==> config.mk <==
export PLATFORM = ihp-sg13g2
export DESIGN_NAME = cavlc_blk_encoding_flat
export DESIGN_NICKNAME = d
export VERILOG_FILES = /design/src/rtl/cavlc_blk_encoding_if.sv /design/src/rtl/cavlc_blk_encoding.sv /design/src/flat_wrapper.sv
export SDC_FILE = /design/constraint.sdc
export NUM_CORES = 1
export LEC_CHECK = 0
export ABC_CLOCK_PERIOD_IN_PS = 2100
export BUFFER_PORTS_ARGS = -buffer_cell sg13g2_buf_2
export CORE_UTILIZATION = 60
export CTS_CLUSTER_SIZE = 8
export DETAILED_ROUTE_END_ITERATION = 8
export PLACE_DENSITY = 0.81
export SETUP_SLACK_MARGIN = 0.05
export SYNTH_ARGS = -nofsm -noshare
export SYNTH_HDL_FRONTEND = slang
export SYNTH_SLANG_ARGS = --single-unit
==> constraint.sdc <==
create_clock -name clk -period 2.1 [get_ports clk]
set_clock_uncertainty 0.05 [all_clocks]
set_input_delay 0.42 -clock clk [delete_from_list [all_inputs] [get_ports clk]]
set_output_delay 0.42 -clock clk [all_outputs]
set_load 0.1 [all_outputs]
==> src/rtl/cavlc_blk_encoding_if.sv <==
`default_nettype none
// ============================================================================
// Module      : cavlc_blk_encoding_if
// Description : Handshake bundle between the CAVLC block scanner and its
//               coefficient source / bitstream writer. master = source and
//               writer side, slave = scanner side.
// Revision    : 1.0 - initial release
// ============================================================================
interface cavlc_blk_encoding_if #(
    parameter int COEFF_W = 16
);
    // block start and coefficient load
    logic                      blk_start;
    logic [4:0]                maxNumCoeff;
    logic                      coeff_valid;
    logic signed [COEFF_W-1:0] coeff_in;
    logic                      coeff_ready;
    // coeff_token header
    logic                      hdr_valid;
    logic                      hdr_ready;
    logic [4:0]                TotalCoeff;
    logic [1:0]                TrailingOnes;
    logic [3:0]                TotalZeros;
    // level / run_before pairs
    logic                      lvl_valid;
    logic                      lvl_ready;
    logic signed [COEFF_W-1:0] level_out;
    logic [3:0]                run_before;
    logic [3:0]                zerosLeft;
    logic [3:0]                i_TotalCoeff;
    logic                      end_of_NonZeroCoeff_enc;
    logic                      blk_done;

    modport master (
        output blk_start, maxNumCoeff, coeff_valid, coeff_in, hdr_ready, lvl_ready,
        input  coeff_ready, hdr_valid, TotalCoeff, TrailingOnes, TotalZeros,
               lvl_valid, level_out, run_before, zerosLeft, i_TotalCoeff,
               end_of_NonZeroCoeff_enc, blk_done
    );

    modport slave (
        input  blk_start, maxNumCoeff, coeff_valid, coeff_in, hdr_ready, lvl_ready,
        output coeff_ready, hdr_valid, TotalCoeff, TrailingOnes, TotalZeros,
               lvl_valid, level_out, run_before, zerosLeft, i_TotalCoeff,
               end_of_NonZeroCoeff_enc, blk_done
    );
endinterface
`default_nettype wire

==> src/rtl/cavlc_blk_encoding.sv <==
`default_nettype none
// ============================================================================
// Module      : cavlc_blk_encoding
// Description : CAVLC residual block scanner (encoder side). Loads one zigzag
//               ordered block, produces TotalCoeff / TrailingOnes / TotalZeros,
//               then emits level / run_before pairs in reverse scan order.
//               Optional macro CAVLC_LEVEL_CLIP_EN saturates incoming
//               coefficients to +/-LEVEL_LIMIT.
// Revision    : 1.0 - initial release
// ============================================================================
module cavlc_blk_encoding #(
    parameter int COEFF_W     = 16,
    parameter int LEVEL_LIMIT = 2063
) (
    input  wire logic          clk,
    input  wire logic          reset,
    cavlc_blk_encoding_if.slave bus
);

    typedef enum logic [2:0] {
        S_IDLE   = 3'd0,
        S_LOAD   = 3'd1,
        S_HEADER = 3'd2,
        S_SCAN   = 3'd3,
        S_EMIT   = 3'd4,
        S_DONE   = 3'd5
    } state_t;

    state_t r_state;
    state_t w_nextState;

    logic signed [COEFF_W-1:0] r_buf [0:15];
    logic [4:0]                r_maxNum;
    logic [4:0]                r_idx;
    logic [4:0]                r_totalCoeff;
    logic [4:0]                r_t1cnt;
    logic [3:0]                r_lastNz;
    // bit 4 flags that the scan pointer has stepped below position 0
    logic [4:0]                r_ptr;
    logic                      r_scanFirst;
    logic signed [COEFF_W-1:0] r_level;
    logic [3:0]                r_run;
    logic [3:0]                r_zerosLeft;
    logic [3:0]                r_iTc;

    logic signed [COEFF_W-1:0] w_coeff;
    logic                      w_beat;
    logic                      w_lastBeat;
    logic                      w_nonzero;
    logic                      w_isOne;
    logic                      w_hdrFire;
    logic                      w_lvlFire;
    logic signed [COEFF_W-1:0] w_scanCoeff;
    logic                      w_scanStop;
    logic [3:0]                w_totalZeros;

`ifdef CAVLC_LEVEL_CLIP_EN
    localparam logic signed [COEFF_W-1:0] c_limPos = COEFF_W'(LEVEL_LIMIT);
    localparam logic signed [COEFF_W-1:0] c_limNeg = -c_limPos;

    // saturate before storage so the trailing-ones test sees the stored value
    always_comb begin
        w_coeff = bus.coeff_in;
        if (bus.coeff_in > c_limPos) begin
            w_coeff = c_limPos;
        end else if (bus.coeff_in < c_limNeg) begin
            w_coeff = c_limNeg;
        end
    end
`else
    assign w_coeff = bus.coeff_in;
`endif

    assign w_beat       = (r_state == S_LOAD) && bus.coeff_valid;
    assign w_lastBeat   = w_beat && (r_idx == (r_maxNum - 5'd1));
    assign w_nonzero    = (w_coeff != '0);
    assign w_isOne      = (w_coeff == COEFF_W'(1)) || (w_coeff == {COEFF_W{1'b1}});
    assign w_hdrFire    = (r_state == S_HEADER) && bus.hdr_ready;
    assign w_lvlFire    = (r_state == S_EMIT) && bus.lvl_ready;
    assign w_scanCoeff  = r_buf[r_ptr[3:0]];
    // first SCAN cycle only latches the level; later cycles walk the zeros
    assign w_scanStop   = !r_scanFirst && (r_ptr[4] || (w_scanCoeff != '0));
    // 4-bit wrap keeps the TotalCoeff==16 case (15+1-16) correct at 0
    assign w_totalZeros = (r_totalCoeff == 5'd0) ? 4'd0
                        : (r_lastNz + 4'd1 - r_totalCoeff[3:0]);

    // state register
    always_ff @(posedge clk or posedge reset) begin
        if (reset) begin
            r_state <= S_IDLE;
        end else begin
            r_state <= w_nextState;
        end
    end

    // next-state decode
    always_comb begin
        w_nextState = r_state;
        case (r_state)
            S_IDLE:   if (bus.blk_start) w_nextState = S_LOAD;
            S_LOAD:   if (w_lastBeat)    w_nextState = S_HEADER;
            S_HEADER: if (w_hdrFire)     w_nextState = (r_totalCoeff == 5'd0) ? S_DONE : S_SCAN;
            S_SCAN:   if (w_scanStop)    w_nextState = S_EMIT;
            S_EMIT:   if (w_lvlFire)     w_nextState = (r_iTc == 4'd0) ? S_DONE : S_SCAN;
            S_DONE:                      w_nextState = S_IDLE;
            default:                     w_nextState = S_IDLE;
        endcase
    end

    // coefficient buffer; contents are don't-care after reset
    always_ff @(posedge clk) begin
        if (w_beat) begin
            r_buf[r_idx[3:0]] <= w_coeff;
        end
    end

    // load statistics, header fields and scan/emit datapath
    always_ff @(posedge clk or posedge reset) begin
        if (reset) begin
            r_maxNum     <= '0;
            r_idx        <= '0;
            r_totalCoeff <= '0;
            r_t1cnt      <= '0;
            r_lastNz     <= '0;
            r_ptr        <= '0;
            r_scanFirst  <= 1'b0;
            r_level      <= '0;
            r_run        <= '0;
            r_zerosLeft  <= '0;
            r_iTc        <= '0;
        end else begin
            case (r_state)
                S_IDLE: begin
                    if (bus.blk_start) begin
                        r_maxNum     <= bus.maxNumCoeff;
                        r_idx        <= '0;
                        r_totalCoeff <= '0;
                        r_t1cnt      <= '0;
                        r_lastNz     <= '0;
                    end
                end
                S_LOAD: begin
                    if (w_beat) begin
                        r_idx <= r_idx + 5'd1;
                        if (w_nonzero) begin
                            r_totalCoeff <= r_totalCoeff + 5'd1;
                            r_lastNz     <= r_idx[3:0];
                            r_t1cnt      <= w_isOne ? (r_t1cnt + 5'd1) : 5'd0;
                        end
                    end
                end
                S_HEADER: begin
                    if (w_hdrFire) begin
                        r_ptr       <= {1'b0, r_lastNz};
                        r_iTc       <= r_totalCoeff[3:0] - 4'd1;
                        r_zerosLeft <= w_totalZeros;
                        r_scanFirst <= 1'b1;
                    end
                end
                S_SCAN: begin
                    if (r_scanFirst) begin
                        r_level     <= w_scanCoeff;
                        r_run       <= '0;
                        r_ptr       <= r_ptr - 5'd1;
                        r_scanFirst <= 1'b0;
                    end else if (!w_scanStop) begin
                        r_run <= r_run + 4'd1;
                        r_ptr <= r_ptr - 5'd1;
                    end
                end
                S_EMIT: begin
                    // r_ptr already sits on the next nonzero, so SCAN resumes there
                    if (w_lvlFire) begin
                        r_zerosLeft <= r_zerosLeft - r_run;
                        r_scanFirst <= 1'b1;
                        if (r_iTc != 4'd0) begin
                            r_iTc <= r_iTc - 4'd1;
                        end
                    end
                end
                default: begin
                end
            endcase
        end
    end

    assign bus.coeff_ready             = (r_state == S_LOAD);
    assign bus.hdr_valid               = (r_state == S_HEADER);
    assign bus.TotalCoeff              = r_totalCoeff;
    assign bus.TrailingOnes            = (r_t1cnt > 5'd3) ? 2'd3 : r_t1cnt[1:0];
    assign bus.TotalZeros              = w_totalZeros;
    assign bus.lvl_valid               = (r_state == S_EMIT);
    assign bus.level_out               = r_level;
    assign bus.run_before              = r_run;
    assign bus.zerosLeft               = r_zerosLeft;
    assign bus.i_TotalCoeff            = r_iTc;
    assign bus.end_of_NonZeroCoeff_enc = (r_state == S_EMIT) && (r_iTc == 4'd0);
    assign bus.blk_done                = (r_state == S_DONE);

endmodule
`default_nettype wire

==> src/flat_wrapper.sv <==
// flat-port wrapper written by rule: the top's interface ports become plain ports
module cavlc_blk_encoding_flat 
#(
    parameter int COEFF_W     = 16,
    parameter int LEVEL_LIMIT = 2063
)
  (clk, reset, bus_blk_start, bus_maxNumCoeff, bus_coeff_valid, bus_coeff_in, bus_hdr_ready, bus_lvl_ready, bus_coeff_ready, bus_hdr_valid, bus_TotalCoeff, bus_TrailingOnes, bus_TotalZeros, bus_lvl_valid, bus_level_out, bus_run_before, bus_zerosLeft, bus_i_TotalCoeff, bus_end_of_NonZeroCoeff_enc, bus_blk_done);
  cavlc_blk_encoding_if #(.COEFF_W(COEFF_W)) bus_i ();
  input  wire logic clk;
  input  wire logic reset;
  input wire logic [$bits(bus_i.blk_start)-1:0] bus_blk_start;
  input wire logic [$bits(bus_i.maxNumCoeff)-1:0] bus_maxNumCoeff;
  input wire logic [$bits(bus_i.coeff_valid)-1:0] bus_coeff_valid;
  input wire logic [$bits(bus_i.coeff_in)-1:0] bus_coeff_in;
  input wire logic [$bits(bus_i.hdr_ready)-1:0] bus_hdr_ready;
  input wire logic [$bits(bus_i.lvl_ready)-1:0] bus_lvl_ready;
  output wire logic [$bits(bus_i.coeff_ready)-1:0] bus_coeff_ready;
  output wire logic [$bits(bus_i.hdr_valid)-1:0] bus_hdr_valid;
  output wire logic [$bits(bus_i.TotalCoeff)-1:0] bus_TotalCoeff;
  output wire logic [$bits(bus_i.TrailingOnes)-1:0] bus_TrailingOnes;
  output wire logic [$bits(bus_i.TotalZeros)-1:0] bus_TotalZeros;
  output wire logic [$bits(bus_i.lvl_valid)-1:0] bus_lvl_valid;
  output wire logic [$bits(bus_i.level_out)-1:0] bus_level_out;
  output wire logic [$bits(bus_i.run_before)-1:0] bus_run_before;
  output wire logic [$bits(bus_i.zerosLeft)-1:0] bus_zerosLeft;
  output wire logic [$bits(bus_i.i_TotalCoeff)-1:0] bus_i_TotalCoeff;
  output wire logic [$bits(bus_i.end_of_NonZeroCoeff_enc)-1:0] bus_end_of_NonZeroCoeff_enc;
  output wire logic [$bits(bus_i.blk_done)-1:0] bus_blk_done;
  assign bus_i.blk_start = bus_blk_start;
  assign bus_i.maxNumCoeff = bus_maxNumCoeff;
  assign bus_i.coeff_valid = bus_coeff_valid;
  assign bus_i.coeff_in = bus_coeff_in;
  assign bus_i.hdr_ready = bus_hdr_ready;
  assign bus_i.lvl_ready = bus_lvl_ready;
  assign bus_coeff_ready = bus_i.coeff_ready;
  assign bus_hdr_valid = bus_i.hdr_valid;
  assign bus_TotalCoeff = bus_i.TotalCoeff;
  assign bus_TrailingOnes = bus_i.TrailingOnes;
  assign bus_TotalZeros = bus_i.TotalZeros;
  assign bus_lvl_valid = bus_i.lvl_valid;
  assign bus_level_out = bus_i.level_out;
  assign bus_run_before = bus_i.run_before;
  assign bus_zerosLeft = bus_i.zerosLeft;
  assign bus_i_TotalCoeff = bus_i.i_TotalCoeff;
  assign bus_end_of_NonZeroCoeff_enc = bus_i.end_of_NonZeroCoeff_enc;
  assign bus_blk_done = bus_i.blk_done;
  cavlc_blk_encoding #(.COEFF_W(COEFF_W), .LEVEL_LIMIT(LEVEL_LIMIT)) u_core (.clk(clk), .reset(reset), .bus(bus_i));
endmodule
==> results of run 1 <==
metal layers:
layer	global-route usage	wire (um)	up-vias
Metal4	0.00381	2120	0
Metal5	0	0	-
Metal1	-	-	5290
Metal2	0.289	29200	4925
Metal3	0.171	23000	321
stage by stage:
stage | util | worst slack [ns] | area (um2) | power [W]
4_1_cts | 0.730 | 0.0516 | 33200 | 0.0221
6_report | 0.733 | 0.00481 | 33400 | 0.0223
3_5_place_dp | 0.679 | -0.265 | 30900 | 0.0171
2_1_floorplan | - | 0.113 | 29800 | 0.0156
5_1_grt | 0.733 | -0.0863 | 33400 | 0.0230
3_3_place_gp | 0.678 | -0.0202 | 30900 | 0.0169
power breakdown:
group | switching, W | total, W | internal (W)
Sequential | 0.000619 | 0.0107 | 0.0101
Clock | 0.00170 | 0.00481 | 0.00311
Combinational | 0.00350 | 0.00678 | 0.00328
Total | 0.00582 | 0.0223 | 0.0165
area by class of cell:
class / instances / area, um2
inverters: 23 / 129
flip-flops and latches: 317 / 15500
multi-input cells: 741 / 11100
repair buffers: 286 / 2740
tie cells: 256 / 1860
clock buffers: 50 / 2050
fillers: 1799 / 12100
sequential cells by signal, summed over array words and instances (netlist names), 4 cells and up:
| register | flops |
|---|---|
| u_core.bus.i_TotalCoeff | 4 |
| u_core.r_buf | 256 |
| u_core.bus.TotalCoeff | 5 |
| u_core.r_lastNz | 4 |
| u_core.r_maxNum | 5 |
| u_core.r_ptr | 5 |
| u_core.bus.run_before | 4 |
| u_core.bus.level_out | 16 |
| u_core.r_idx | 5 |
| u_core.bus.zerosLeft | 4 |
| u_core.r_t1cnt | 5 |
timing repair:
item,4_1_cts,5_1_grt
resized for setup,32,17
hold buffers,0,0
setup buffers,17,4
pin swaps,10,9
setup endpoints to repair,12,41
hold endpoints to repair,0,0
worst max-delay path, delay by kind of cell (launching register included):
| family | cells | cell delay (ns) |
|---|---|---|
| AOI/OAI and AO/OA | 4 | 0.42 |
| buffers and inverters | 4 | 0.47 |
| muxes | 1 | 0.23 |
| and+or+nand+nor | 4 | 0.54 |
| DFF | 1 | 0.25 |
cell usage in the layout (no fill, tap or decap), types with 2 or more instances in the layout:
cell and n:
sg13g2_nand2_1 39, sg13g2_buf_1 156, sg13g2_a221oi_1 3, sg13g2_nor2_1 55, sg13g2_buf_2 100, sg13g2_nor2_2 7, sg13g2_buf_4 13, sg13g2_and3_1 3
sg13g2_tiehi 256, sg13g2_dfrbpq_2 2, sg13g2_a21oi_1 31, sg13g2_nand2_2 9, sg13g2_nor2b_2 3, sg13g2_xor2_1 10, sg13g2_nand2b_1 22, sg13g2_and2_1 7
sg13g2_a22oi_1 31, sg13g2_or2_1 10, sg13g2_mux2_1 286, sg13g2_nor3_1 21, sg13g2_nor4_2 3, sg13g2_xnor2_1 12, sg13g2_nor3_2 3, sg13g2_buf_16 45
sg13g2_nand3b_1 4, sg13g2_nand3_1 28, sg13g2_nor2b_1 15, sg13g2_inv_1 21, sg13g2_mux4_1 53, sg13g2_inv_2 2, sg13g2_o21ai_1 58, sg13g2_a21o_1 8
sg13g2_dfrbpq_1 315, sg13g2_buf_8 22, sg13g2_nand4_1 10, sg13g2_nor4_1 5
cells in the mapped netlist (all sizes together), types with 3 or more instances:
cell type | n | share of area
nor2b | 18 | 0.0060
nand2 | 48 | 0.012
nor2 | 62 | 0.017
nand2b | 22 | 0.0072
nor4 | 8 | 0.0031
dfrbpq | 317 | 0.56
nand3 | 28 | 0.0091
a21o | 8 | 0.0036
nand3b | 4 | 0.0018
and2 | 7 | 0.0023
or2 | 11 | 0.0036
nor3 | 24 | 0.0083
a221oi | 3 | 0.0016
nand4 | 10 | 0.0039
buf | 121 | 0.045
xnor2 | 12 | 0.0062
o21ai | 58 | 0.019
xor2 | 10 | 0.0052
mux4 | 53 | 0.072
inv | 23 | 0.0046
and3 | 3 | 0.0014
a22oi | 31 | 0.012
mux2 | 286 | 0.19
a21oi | 32 | 0.011
cells by family (layout without fill, tap and decap cells):
kind of cell	count (synthesis)	count (layout)
AO/OA/AOI/OAI	132	132
XOR/XNOR	22	22
buffers and inverters	144	359
flip-flops	317	317
multiplexers	339	339
other	1	256
AND/OR/NAND/NOR	248	248
how the worst min path moves through the flow:
stage	startpoint	to	slack [ns]	depth (start not counted)
finish	u_core.bus.level_out[5]	u_core.bus.level_out[5]	0.24	2
global route	bus_maxNumCoeff[1]	u_core.r_maxNum[1]	0.23	2
CTS	bus_maxNumCoeff[3]	u_core.r_maxNum[3]	0.23	2
detailed placement	u_core.r_buf[3][0]	u_core.r_buf[3][0]	0.24	2
global placement	u_core.r_buf[10][0]	u_core.r_buf[10][0]	0.23	2
floorplan	u_core.r_buf[10][0]	u_core.r_buf[10][0]	0.21	2
==> insert_results.sql, run 1 <==
INSERT INTO impl_metrics (metric_group, metric, value, unit) VALUES
('run_status', 'status', 'completed', ''),
('layout', 'design.final.nets', '1701', ''),
('timing', 'worst_slew_pin_slew', '0.389', 'ns'),
('layout', 'post_route_cells_drive_above_1_share', '0.127', ''),
('layout', 'syn_to_final_growth', '19.7', '%'),
('worst_setup_path', 'worstSetupEndpoint', 'u_core.r_ptr[1]', ''),
('routing', 'vias', '10500', ''),
('power_and_ir_drop', 'pwr_density_cell', '668', 'mW/mm2'),
('cts', 'cts-root-to-sink-buffers', '3', ''),
('placement', 'io_buffers', '70', ''),
('global_route', 'antenna_found_initial', '0', ''),
('worst_setup_path', 'timing.critical_path.arrival', '2.23', 'ns'),
('power_and_ir_drop', 'ir_drop', '11.2', 'mV'),
('worst_setup_path', 'critical_path.cell_chain', 'buf_16 -> buf_16 -> mux4_1 -> a22oi_1 -> nand2_2 -> nor4_2 -> buf_2 -> nand3_1 -> or3_1 -> a21oi_2 -> buf_2 -> o21ai_1 -> a22oi_1', ''),
('routing', 'detail_route.wirelength', '54400', 'um'),
('yosys', 'syn_area_per_cell', '23.2', 'um2'),
('worst_setup_path', 'cp-startpoint', 'u_core.r_ptr[2]', ''),
('worst_setup_path', 'worst-endpoint-required', '2.23', 'ns'),
('worst_setup_path', 'timing.reg2reg.worst_path_depth', '13', ''),
('yosys', 'netlist_area', '0.0279', 'mm2'),
('yosys', 'synth.yosys.seq_area_share', '0.557', ''),
('yosys', 'xor_xnor_portion_of_the_synthesized_cell_area', '0.0114', ''),
('yosys', 'synth_top_flop_cell', 'sg13g2_dfrbpq_1', ''),
('routing', 'drt.antenna.violating_nets', '0', ''),
('timing', 'fin_setup_tns', '0', 'ns'),
('flow_run', 'max_cap_viol_count', '0', ''),
('worst_setup_path', 'start_kind', 'flip-flop', ''),
('yosys', 'yosys_register_bits', '317', ''),
('die', 'std_cell_rows', '56', ''),
('die', 'n_tap_cell', '0', ''),
('die', 'horiz_die_dim', '251', 'um'),
('timing', 'max_slew_margin', '0.845', ''),
('cts', 'tritoncts_buffers', '49', ''),
('timing', 'finalHoldWorstSlack', '0.236', 'ns'),
('placement', 'gp_congestion', '0.459', ''),
('worst_setup_path', 'worst_path_max_delay_cell', 'sg13g2_dfrbpq_2', ''),
('yosys', 'synth-simple-area-share', '0.0771', ''),
('yosys', 'synth_compound_area_frac', '0.0467', ''),
('timing', 'grt_setup_unrepaired', 'true', ''),
('timing', 'fanout_violations', '0', ''),
('global_route', 'grt_start_max_net_pins', '9', ''),
('worst_setup_path', 'worstReg2RegEnd', 'u_core.r_ptr[1]', ''),
('min_path', 'worstHoldPathType', 'flip-flop to flip-flop', ''),
('placement', 'place.detailed.hpwl', '39900', 'um'),
('timing', 'final_period_util', '0.998', ''),
('routing', 'vias_per_cell', '6.30', ''),
('routing', 'dr.pass1.iters', '5', ''),
('worst_setup_path', 'reg2reg_slack', '0.005', 'ns'),
('worst_setup_path', 'timing.critical_path.to_type', 'flip-flop', ''),
('layout', 'final_cells', '1673', ''),
('global_route', 'first_pass_grt_wire_length', '81700', 'um'),
('layout', 'n_antenna_cell', '0', ''),
('yosys', 'synth_comb_area_leader', 'multiplexers', ''),
('routing', 'drt_first_iter_violations', '709', ''),
('global_route', 'grt_util_all_layers', '0.113', ''),
('yosys', 'synth_cells', '1203', ''),
('routing', 'detail_route.drc_violations', '0', ''),
('timing', 'min_period', '2.10', 'ns'),
('cts', 'cts-htree-levels', '3', ''),
('yosys', 'synth.distinct_cells', '37', ''),
('cts', 'clock_sinks', '317', ''),
('yosys', 'synth-warning-count', '1', ''),
('global_route', 'grt_overflow', '0', ''),
('worst_setup_path', 'reg2reg_start', 'u_core.r_ptr[2]', ''),
('yosys', 'post_synth_mux_area_share', '0.258', ''),
('worst_setup_path', 'critical_path_peak_fanout', '8', ''),
('timing', 'final-setup-viol-count', '0', ''),
('placement', 'dp_cells', '1602', ''),
('cts', 'worstSkewPairLatency', '0.31', 'ns'),
('cts', 'clockRootBuffer', 'sg13g2_buf_8', ''),
('timing', 'fmax', '477', 'MHz');
Power figures use the tool's default switching activity.
==> inputs of run 2 (changes only) <==
- CORE_MARGIN: not set -> 22
==> insert_results.sql, run 2 (same netlist as run 1, synthesis figures left out) <==
INSERT INTO impl_metrics (metric_group, metric, value, unit) VALUES
('timing', 'grt_setup_unrepaired', 'true', ''),
('layout', 'syn_to_final_growth', '19.4', '%'),
('worst_setup_path', 'start_kind', 'flip-flop', ''),
('global_route', 'grt_start_max_net_pins', '9', ''),
('worst_setup_path', 'timing.reg2reg.worst_path_depth', '14', ''),
('global_route', 'first_pass_grt_wire_length', '79600', 'um'),
('global_route', 'grt_util_all_layers', '0.102', ''),
('timing', 'final-setup-viol-count', '0', ''),
('power_and_ir_drop', 'pwr_density_cell', '669', 'mW/mm2'),
('power_and_ir_drop', 'power_leakage', '1020', 'nW'),
('worst_setup_path', 'worst_path_max_delay_cell', 'sg13g2_dfrbpq_2', ''),
('min_path', 'min_delay_worst_endpoint', 'u_core.r_buf[6][0]', ''),
('placement', 'io_buffers', '70', ''),
('layout', 'largest_register_ff_count', '256', ''),
('worst_setup_path', 'critical_path.cell_chain', 'buf_8 -> buf_16 -> mux4_1 -> a22oi_1 -> nand2_2 -> nor3_2 -> buf_2 -> nand4_1 -> buf_4 -> nor3_2 -> buf_2 -> nand3_1 -> xor2_1 -> nor2_1', ''),
('worst_setup_path', 'critical_path.n_buffers_inverters', '5', ''),
('min_path', 'worstHoldPathCells', '2', ''),
('timing', 'min_period', '2.09', 'ns'),
('min_path', 'worstHoldPathType', 'flip-flop to flip-flop', ''),
('min_path', 'hold_path.startpoint', 'u_core.r_buf[6][0]', ''),
('layout', 'final_cell_area', '0.0333', 'mm2'),
('worst_setup_path', 'kind_of_critical_path', 'flip-flop to flip-flop', ''),
('placement', 'postPlaceCellArea', '0.0308', 'mm2'),
('layout', 'seqCellArea', '0.0155', 'mm2'),
('layout', 'design.final.nets', '1683', ''),
('worst_setup_path', 'timing.critical_path.to_type', 'flip-flop', ''),
('routing', 'routedLengthmetal2', '27600', 'um'),
('routing', 'dr.pass1.iters', '5', ''),
('die', 'horiz_die_dim', '260', 'um'),
('timing', 'hold_viol_final', '0', ''),
('routing', 'vias_per_cell', '6.32', ''),
('cts', 'cts-root-to-sink-buffers', '3', ''),
('cts', 'clock_sinks', '317', ''),
('global_route', 'via_count_of_the_first_global_routing_pass', '10800', ''),
('global_route', 'grt_overflow', '0', ''),
('worst_setup_path', 'critical-path-top-delay-family', 'simple AND/OR/NAND/NOR gates', ''),
('worst_setup_path', 'biggest_cell_delay_along_the_critical_path', '0.25', 'ns'),
('die', 'initial_utilization', '0.611', ''),
('worst_setup_path', 'reg2reg_start', 'u_core.r_ptr[2]', ''),
('layout', 'final_cells', '1655', ''),
('layout', 'fillerInstances', '1833', ''),
('routing', 'wl_per_cell', '32.4', 'um'),
('routing', 'drt_first_iter_violations', '576', ''),
('die', 'std_cell_rows', '56', ''),
('placement', 'place.detailed.hpwl', '39700', 'um'),
('cts', 'clockRootBuffer', 'sg13g2_buf_8', ''),
('layout', 'layout_commonest_cell', 'sg13g2_dfrbpq_1', ''),
('worst_setup_path', 'reg2reg_slack', '0.007', 'ns'),
('routing', 'wl_metal3', '24000', 'um'),
('routing', 'vias', '10500', ''),
('routing', 'drt.antenna.violating_nets', '0', ''),
('flow_run', 'max_cap_viol_count', '0', ''),
('power_and_ir_drop', 'total_power', '0.0223', 'W'),
('routing', 'detail_route.wirelength', '53600', 'um'),
('layout', 'multi_input_comb_area', '0.0111', 'mm2'),
('worst_setup_path', 'worst-endpoint-required', '2.23', 'ns'),
('worst_setup_path', 'worstReg2RegEnd', 'u_core.bus.run_before[2]', ''),
('die', 'floorplan.die.height', '260', 'um'),
('power_and_ir_drop', 'ir_drop', '7.89', 'mV'),
('layout', 'most_frequent_cells_in_the_layout', '315 x sg13g2_dfrbpq_1, 286 x sg13g2_mux2_1, 256 x sg13g2_tiehi', ''),
('die', 'n_tap_cell', '0', ''),
('layout', 'post_route_cells_drive_above_1_share', '0.128', ''),
('timing', 'fin_ws', '0.00666', 'ns'),
('timing', 'max_slew_margin', '0.844', ''),
('die', 'core_area', '0.0456', 'mm2'),
('run_status', 'status', 'completed', ''),
('placement', 'dp_cells', '1590', ''),
('global_route', 'antenna_found_initial', '0', ''),
('cts', 'cts-htree-levels', '3', ''),
('cts', 'post_cts_hold_buffer_count', '0', ''),
('timing', 'fanout_violations', '0', ''),
('worst_setup_path', 'critical_path_peak_fanout', '8', ''),
('cts', 'tritoncts_buffers', '49', ''),
('timing', 'fmax', '478', 'MHz'),
('worst_setup_path', 'timing.critical_path.arrival', '2.23', 'ns'),
('die', 'io_pins', '71', ''),
('cts', 'clk_pin_slew_worst_paths', '0.03', 'ns'),
('routing', 'dr_wl_metal4', '1940', 'um'),
('cts', 'worstSkewPairLatency', '0.31', 'ns'),
('layout', 'n_antenna_cell', '0', ''),
('timing', 'final_period_util', '0.997', ''),
('timing', 'slew_viol_final', '0', ''),
('placement', 'gp_congestion', '0.522', ''),
('timing', 'worst_slew_pin_slew', '0.390', 'ns'),
('placement', 'dpl_worst_slack', '-0.0646', 'ns'),
('die', 'die_area', '0.0674', 'mm2'),
('cts', 'tritoncts_clock_tree', 'done', ''),
('routing', 'detail_route.drc_violations', '0', '');
run 2: cell types whose count changed in the layout (fill, tap and decap cells not counted), sizes merged:
cell  previous run  this run
buf            336       318
run 2: what timing repair did:
item | in CTS | in global routing
setup buffers | 0 | 16
endpoints found under the hold margin | 0 | 0
setup endpoints to repair | 12 | 15
resized for setup | 8 | 38
pin swaps | 0 | 21
run 2: through the flow:
| stage | hold slack (ns) | util | TNS, ns |
|---|---|---|---|
| after floorplan | 0.212 | - | 0 |
| after global placement | 0.224 | 0.675 | -0.104 |
| after detailed placement | 0.229 | 0.675 | -0.384 |
| after CTS | 0.229 | 0.721 | 0 |
| after global routing | 0.213 | 0.730 | -0.532 |
| final | 0.233 | 0.730 | 0 |
run 2: cell type report:
type | count | share of cell area
inverter | 23 | 0.00392
clock buffer | 50 | 0.0616
timing repair buffer | 268 | 0.0797
sequential | 317 | 0.466
multi-input combinational | 741 | 0.333
tie | 256 | 0.0558
run 2: routing by layer:
layer | up-vias | global-route usage | part of all wire
Metal1 | 5251 | - | -
Metal2 | 4927 | 0.254 | 0.52
Metal3 | 285 | 0.161 | 0.45
Metal4 | 2 | 0.00256 | 0.036
Metal5 | - | 0 | 0.000019
run 2: how the worst max path moves through the flow:
stage	cells after the start	slack, ns	startpoint	endpoint
finish	14	0.007	u_core.r_ptr[2]	u_core.bus.run_before[2]
global route	13	-0.11	u_core.r_ptr[2]	u_core.bus.run_before[2]
CTS	14	0.05	u_core.r_ptr[1]	u_core.r_ptr[1]
detailed placement	11	-0.06	u_core.r_ptr[0]	u_core.r_ptr[3]
global placement	11	-0.03	u_core.r_ptr[0]	u_core.bus.run_before[2]
floorplan	4	0.11	u_core.bus.TotalCoeff[1]	bus_TotalZeros[1]
run 2: power by group:
part	total [W]	internal [W]	switching [W]
combinational	0.00678	0.00331	0.00347
clock	0.00481	0.00311	0.00170
sequential	0.0107	0.0101	0.000625
total	0.0223	0.0165	0.00579
run 2: worst min-delay path, stage by stage, from the launching register on:
cell             delay (ns)
sg13g2_dfrbpq_1        0.17
sg13g2_nand2_1         0.04
sg13g2_o21ai_1         0.04
==> inputs of run 3 (changes only) <==
- CELL_PAD_IN_SITES_DETAIL_PLACEMENT: not set -> 0
- CELL_PAD_IN_SITES_GLOBAL_PLACEMENT: not set -> 1
- CORE_UTILIZATION: 60 -> 52
- PLACE_DENSITY: 0.81 -> not set
- PLACE_DENSITY_LB_ADDON: not set -> 0.1
==> insert_results.sql, run 3 (same netlist as run 1, synthesis figures left out) <==
INSERT INTO impl_metrics (metric_group, metric, value, unit) VALUES
('timing', 'fin_ws', '0.0147', 'ns'),
('global_route', 'grt_overflow', '0', ''),
('cts', 'cts-root-to-sink-buffers', '3', ''),
('power_and_ir_drop', 'power_switching_share', '0.261', ''),
('routing', 'drt_first_iter_violations', '506', ''),
('power_and_ir_drop', 'p_int', '0.0165', 'W'),
('power_and_ir_drop', 'clkPwrFrac', '0.217', ''),
('timing', 'fin_setup_tns', '0', 'ns'),
('routing', 'detail_route.drc_violations', '0', ''),
('cts', 'clockRootBuffer', 'sg13g2_buf_8', ''),
('layout', 'most_frequent_cells_in_the_layout', '315 x sg13g2_dfrbpq_1, 286 x sg13g2_mux2_1, 256 x sg13g2_tiehi', ''),
('global_route', 'grt_start_max_net_pins', '9', ''),
('run_status', 'status', 'completed', ''),
('cts', 'tritoncts_clock_tree', 'done', ''),
('routing', 'dr_wl_metal4', '474', 'um'),
('timing', 'fmax', '480', 'MHz'),
('power_and_ir_drop', 'combinationalPowerShare', '0.303', ''),
('routing', 'dr.pass1.iters', '4', ''),
('layout', 'post_route_cells_drive_above_1_share', '0.135', ''),
('routing', 'vias', '10100', ''),
('routing', 'routedLengthmetal2', '29200', 'um'),
('timing', 'fanout_violations', '0', ''),
('timing', 'max_slew_margin', '0.850', ''),
('layout', 'n_antenna_cell', '0', ''),
('worst_setup_path', 'kind_of_critical_path', 'flip-flop to flip-flop', ''),
('layout', 'final_cell_area', '0.0333', 'mm2'),
('routing', 'detail_route.wirelength', '55100', 'um'),
('die', 'core_area', '0.0533', 'mm2'),
('worst_setup_path', 'start_kind', 'flip-flop', ''),
('die', 'io_pins', '71', ''),
('worst_setup_path', 'worst-endpoint-required', '2.24', 'ns'),
('worst_setup_path', 'timing.critical_path.to_type', 'flip-flop', ''),
('worst_setup_path', 'critical_path_peak_fanout', '8', ''),
('power_and_ir_drop', 'net_switching', '0.00582', 'W'),
('routing', 'wl_metal3', '25500', 'um'),
('min_path', 'worstHoldPathType', 'flip-flop to flip-flop', ''),
('power_and_ir_drop', 'ir_drop', '11.2', 'mV'),
('flow_run', 'max_cap_viol_count', '0', ''),
('timing', 'final_period_util', '0.993', ''),
('timing', 'min_period', '2.09', 'ns'),
('timing', 'slew_viol_final', '0', ''),
('die', 'initial_utilization', '0.523', ''),
('timing', 'finalHoldWorstSlack', '0.239', 'ns'),
('timing', 'final-setup-viol-count', '0', ''),
('die', 'die_area', '0.0760', 'mm2'),
('layout', 'layout_commonest_cell', 'sg13g2_dfrbpq_1', ''),
('placement', 'place.detailed.hpwl', '41600', 'um'),
('routing', 'maxUsedRoutingLayer', 'Metal5', ''),
('layout', 'final_cells', '1663', ''),
('power_and_ir_drop', 'pwr_density_cell', '669', 'mW/mm2'),
('cts', 'post_cts_hold_buffer_count', '0', ''),
('cts', 'tritoncts_buffers', '49', ''),
('placement', 'postPlaceCellArea', '0.0309', 'mm2'),
('placement', 'dp_cells', '1592', ''),
('routing', 'vias_per_cell', '6.08', ''),
('cts', 'clk_pin_slew_worst_paths', '0.03', 'ns'),
('routing', 'wl_per_cell', '33.2', 'um'),
('timing', 'grt_setup_unrepaired', 'true', ''),
('die', 'n_tap_cell', '0', ''),
('layout', 'design.final.nets', '1691', ''),
('cts', 'clock_sinks', '317', ''),
('cts', 'cts-htree-levels', '3', ''),
('worst_setup_path', 'timing.critical_path.arrival', '2.22', 'ns'),
('routing', 'drt.antenna.violating_nets', '0', ''),
('global_route', 'first_pass_grt_wire_length', '82300', 'um'),
('layout', 'syn_to_final_growth', '19.4', '%'),
('placement', 'dpl_worst_slack', '-0.201', 'ns'),
('placement', 'gp_congestion', '0.503', ''),
('die', 'horiz_die_dim', '276', 'um'),
('timing', 'hold_viol_final', '0', ''),
('layout', 'largest_register_ff_count', '256', ''),
('placement', 'io_buffers', '70', ''),
('global_route', 'via_count_of_the_first_global_routing_pass', '10900', ''),
('die', 'floorplan.die.height', '276', 'um'),
('die', 'std_cell_rows', '61', ''),
('global_route', 'grt_util_all_layers', '0.0947', ''),
('power_and_ir_drop', 'share_seq_of_total_power', '0.479', ''),
('global_route', 'antenna_found_initial', '0', ''),
('cts', 'worstSkewPairLatency', '0.31', 'ns'),
('timing', 'worst_slew_pin_slew', '0.375', 'ns'),
('power_and_ir_drop', 'power_leakage', '1470', 'nW'),
('layout', 'fillerInstances', '2582', '');
[run 3: power by group through the flow]
stage / Clock [W] / Combinational [W] / Sequential (W)
finish: 0.00484 / 0.00675 / 0.0107
global route: 0.00508 / 0.00720 / 0.0108
CTS: 0.00488 / 0.00671 / 0.0107
detailed placement: 0 / 0.00643 / 0.0107
global placement: 0 / 0.00638 / 0.0107
floorplan: 0 / 0.00430 / 0.0113
[run 3: through the flow]
stage / total power (W) / utilization
after floorplan: 0.0156 / -
after global placement: 0.0171 / 0.579
after detailed placement: 0.0172 / 0.579
after CTS: 0.0223 / 0.623
after global routing: 0.0231 / 0.624
final: 0.0223 / 0.624
[run 3: cell type report]
cell class / count / area [um2] / share of cell area
timing repair buffer: 276 / 2640 / 0.0792
multi-input combinational: 741 / 11100 / 0.333
clock buffer: 50 / 2050 / 0.0616
tie: 256 / 1860 / 0.0558
sequential: 317 / 15500 / 0.466
inverter: 23 / 131 / 0.00392
[run 3: per-layer routing]
layer   global-route usage  vias up
Metal5                   0        -
Metal4                   0        2
Metal3               0.157      103
Metal2               0.229     4726
Metal1                   -     5286
[run 3: worst paths after layout]
check	startpoint	to	slack, ns	cells after the start
max	u_core.r_ptr[2]	u_core.bus.run_before[3]	0.01	13
min	u_core.r_buf[14][0]	u_core.r_buf[14][0]	0.24	2
max reg2reg	u_core.r_ptr[2]	u_core.bus.run_before[3]	0.01	13
min reg2reg	u_core.r_buf[14][0]	u_core.r_buf[14][0]	0.24	2
max in group asynchronous	reset	u_core.bus.level_out[13]	1.19	4
min in group asynchronous	reset	u_core.r_idx[2]	0.37	2
[run 3: critical path: stages (launching register included)]
cell	delay (ns)
sg13g2_dfrbpq_2	0.21
sg13g2_buf_16	0.10
sg13g2_buf_8	0.08
sg13g2_mux4_1	0.21
sg13g2_a22oi_1	0.14
sg13g2_nand2_2	0.14
sg13g2_nor3_2	0.15
sg13g2_nand4_1	0.20
sg13g2_buf_4	0.13
sg13g2_nor3_2	0.11
sg13g2_buf_2	0.11
sg13g2_nand4_1	0.14
sg13g2_xor2_1	0.14
sg13g2_nor2_2	0.06
[run 3: timing repair]
action | CTS | global route
setup buffers | 21 | 3
endpoints found under the setup margin | 12 | 48
pin swaps | 11 | 7
gates resized for setup | 22 | 21
hold endpoints to repair | 0 | 0
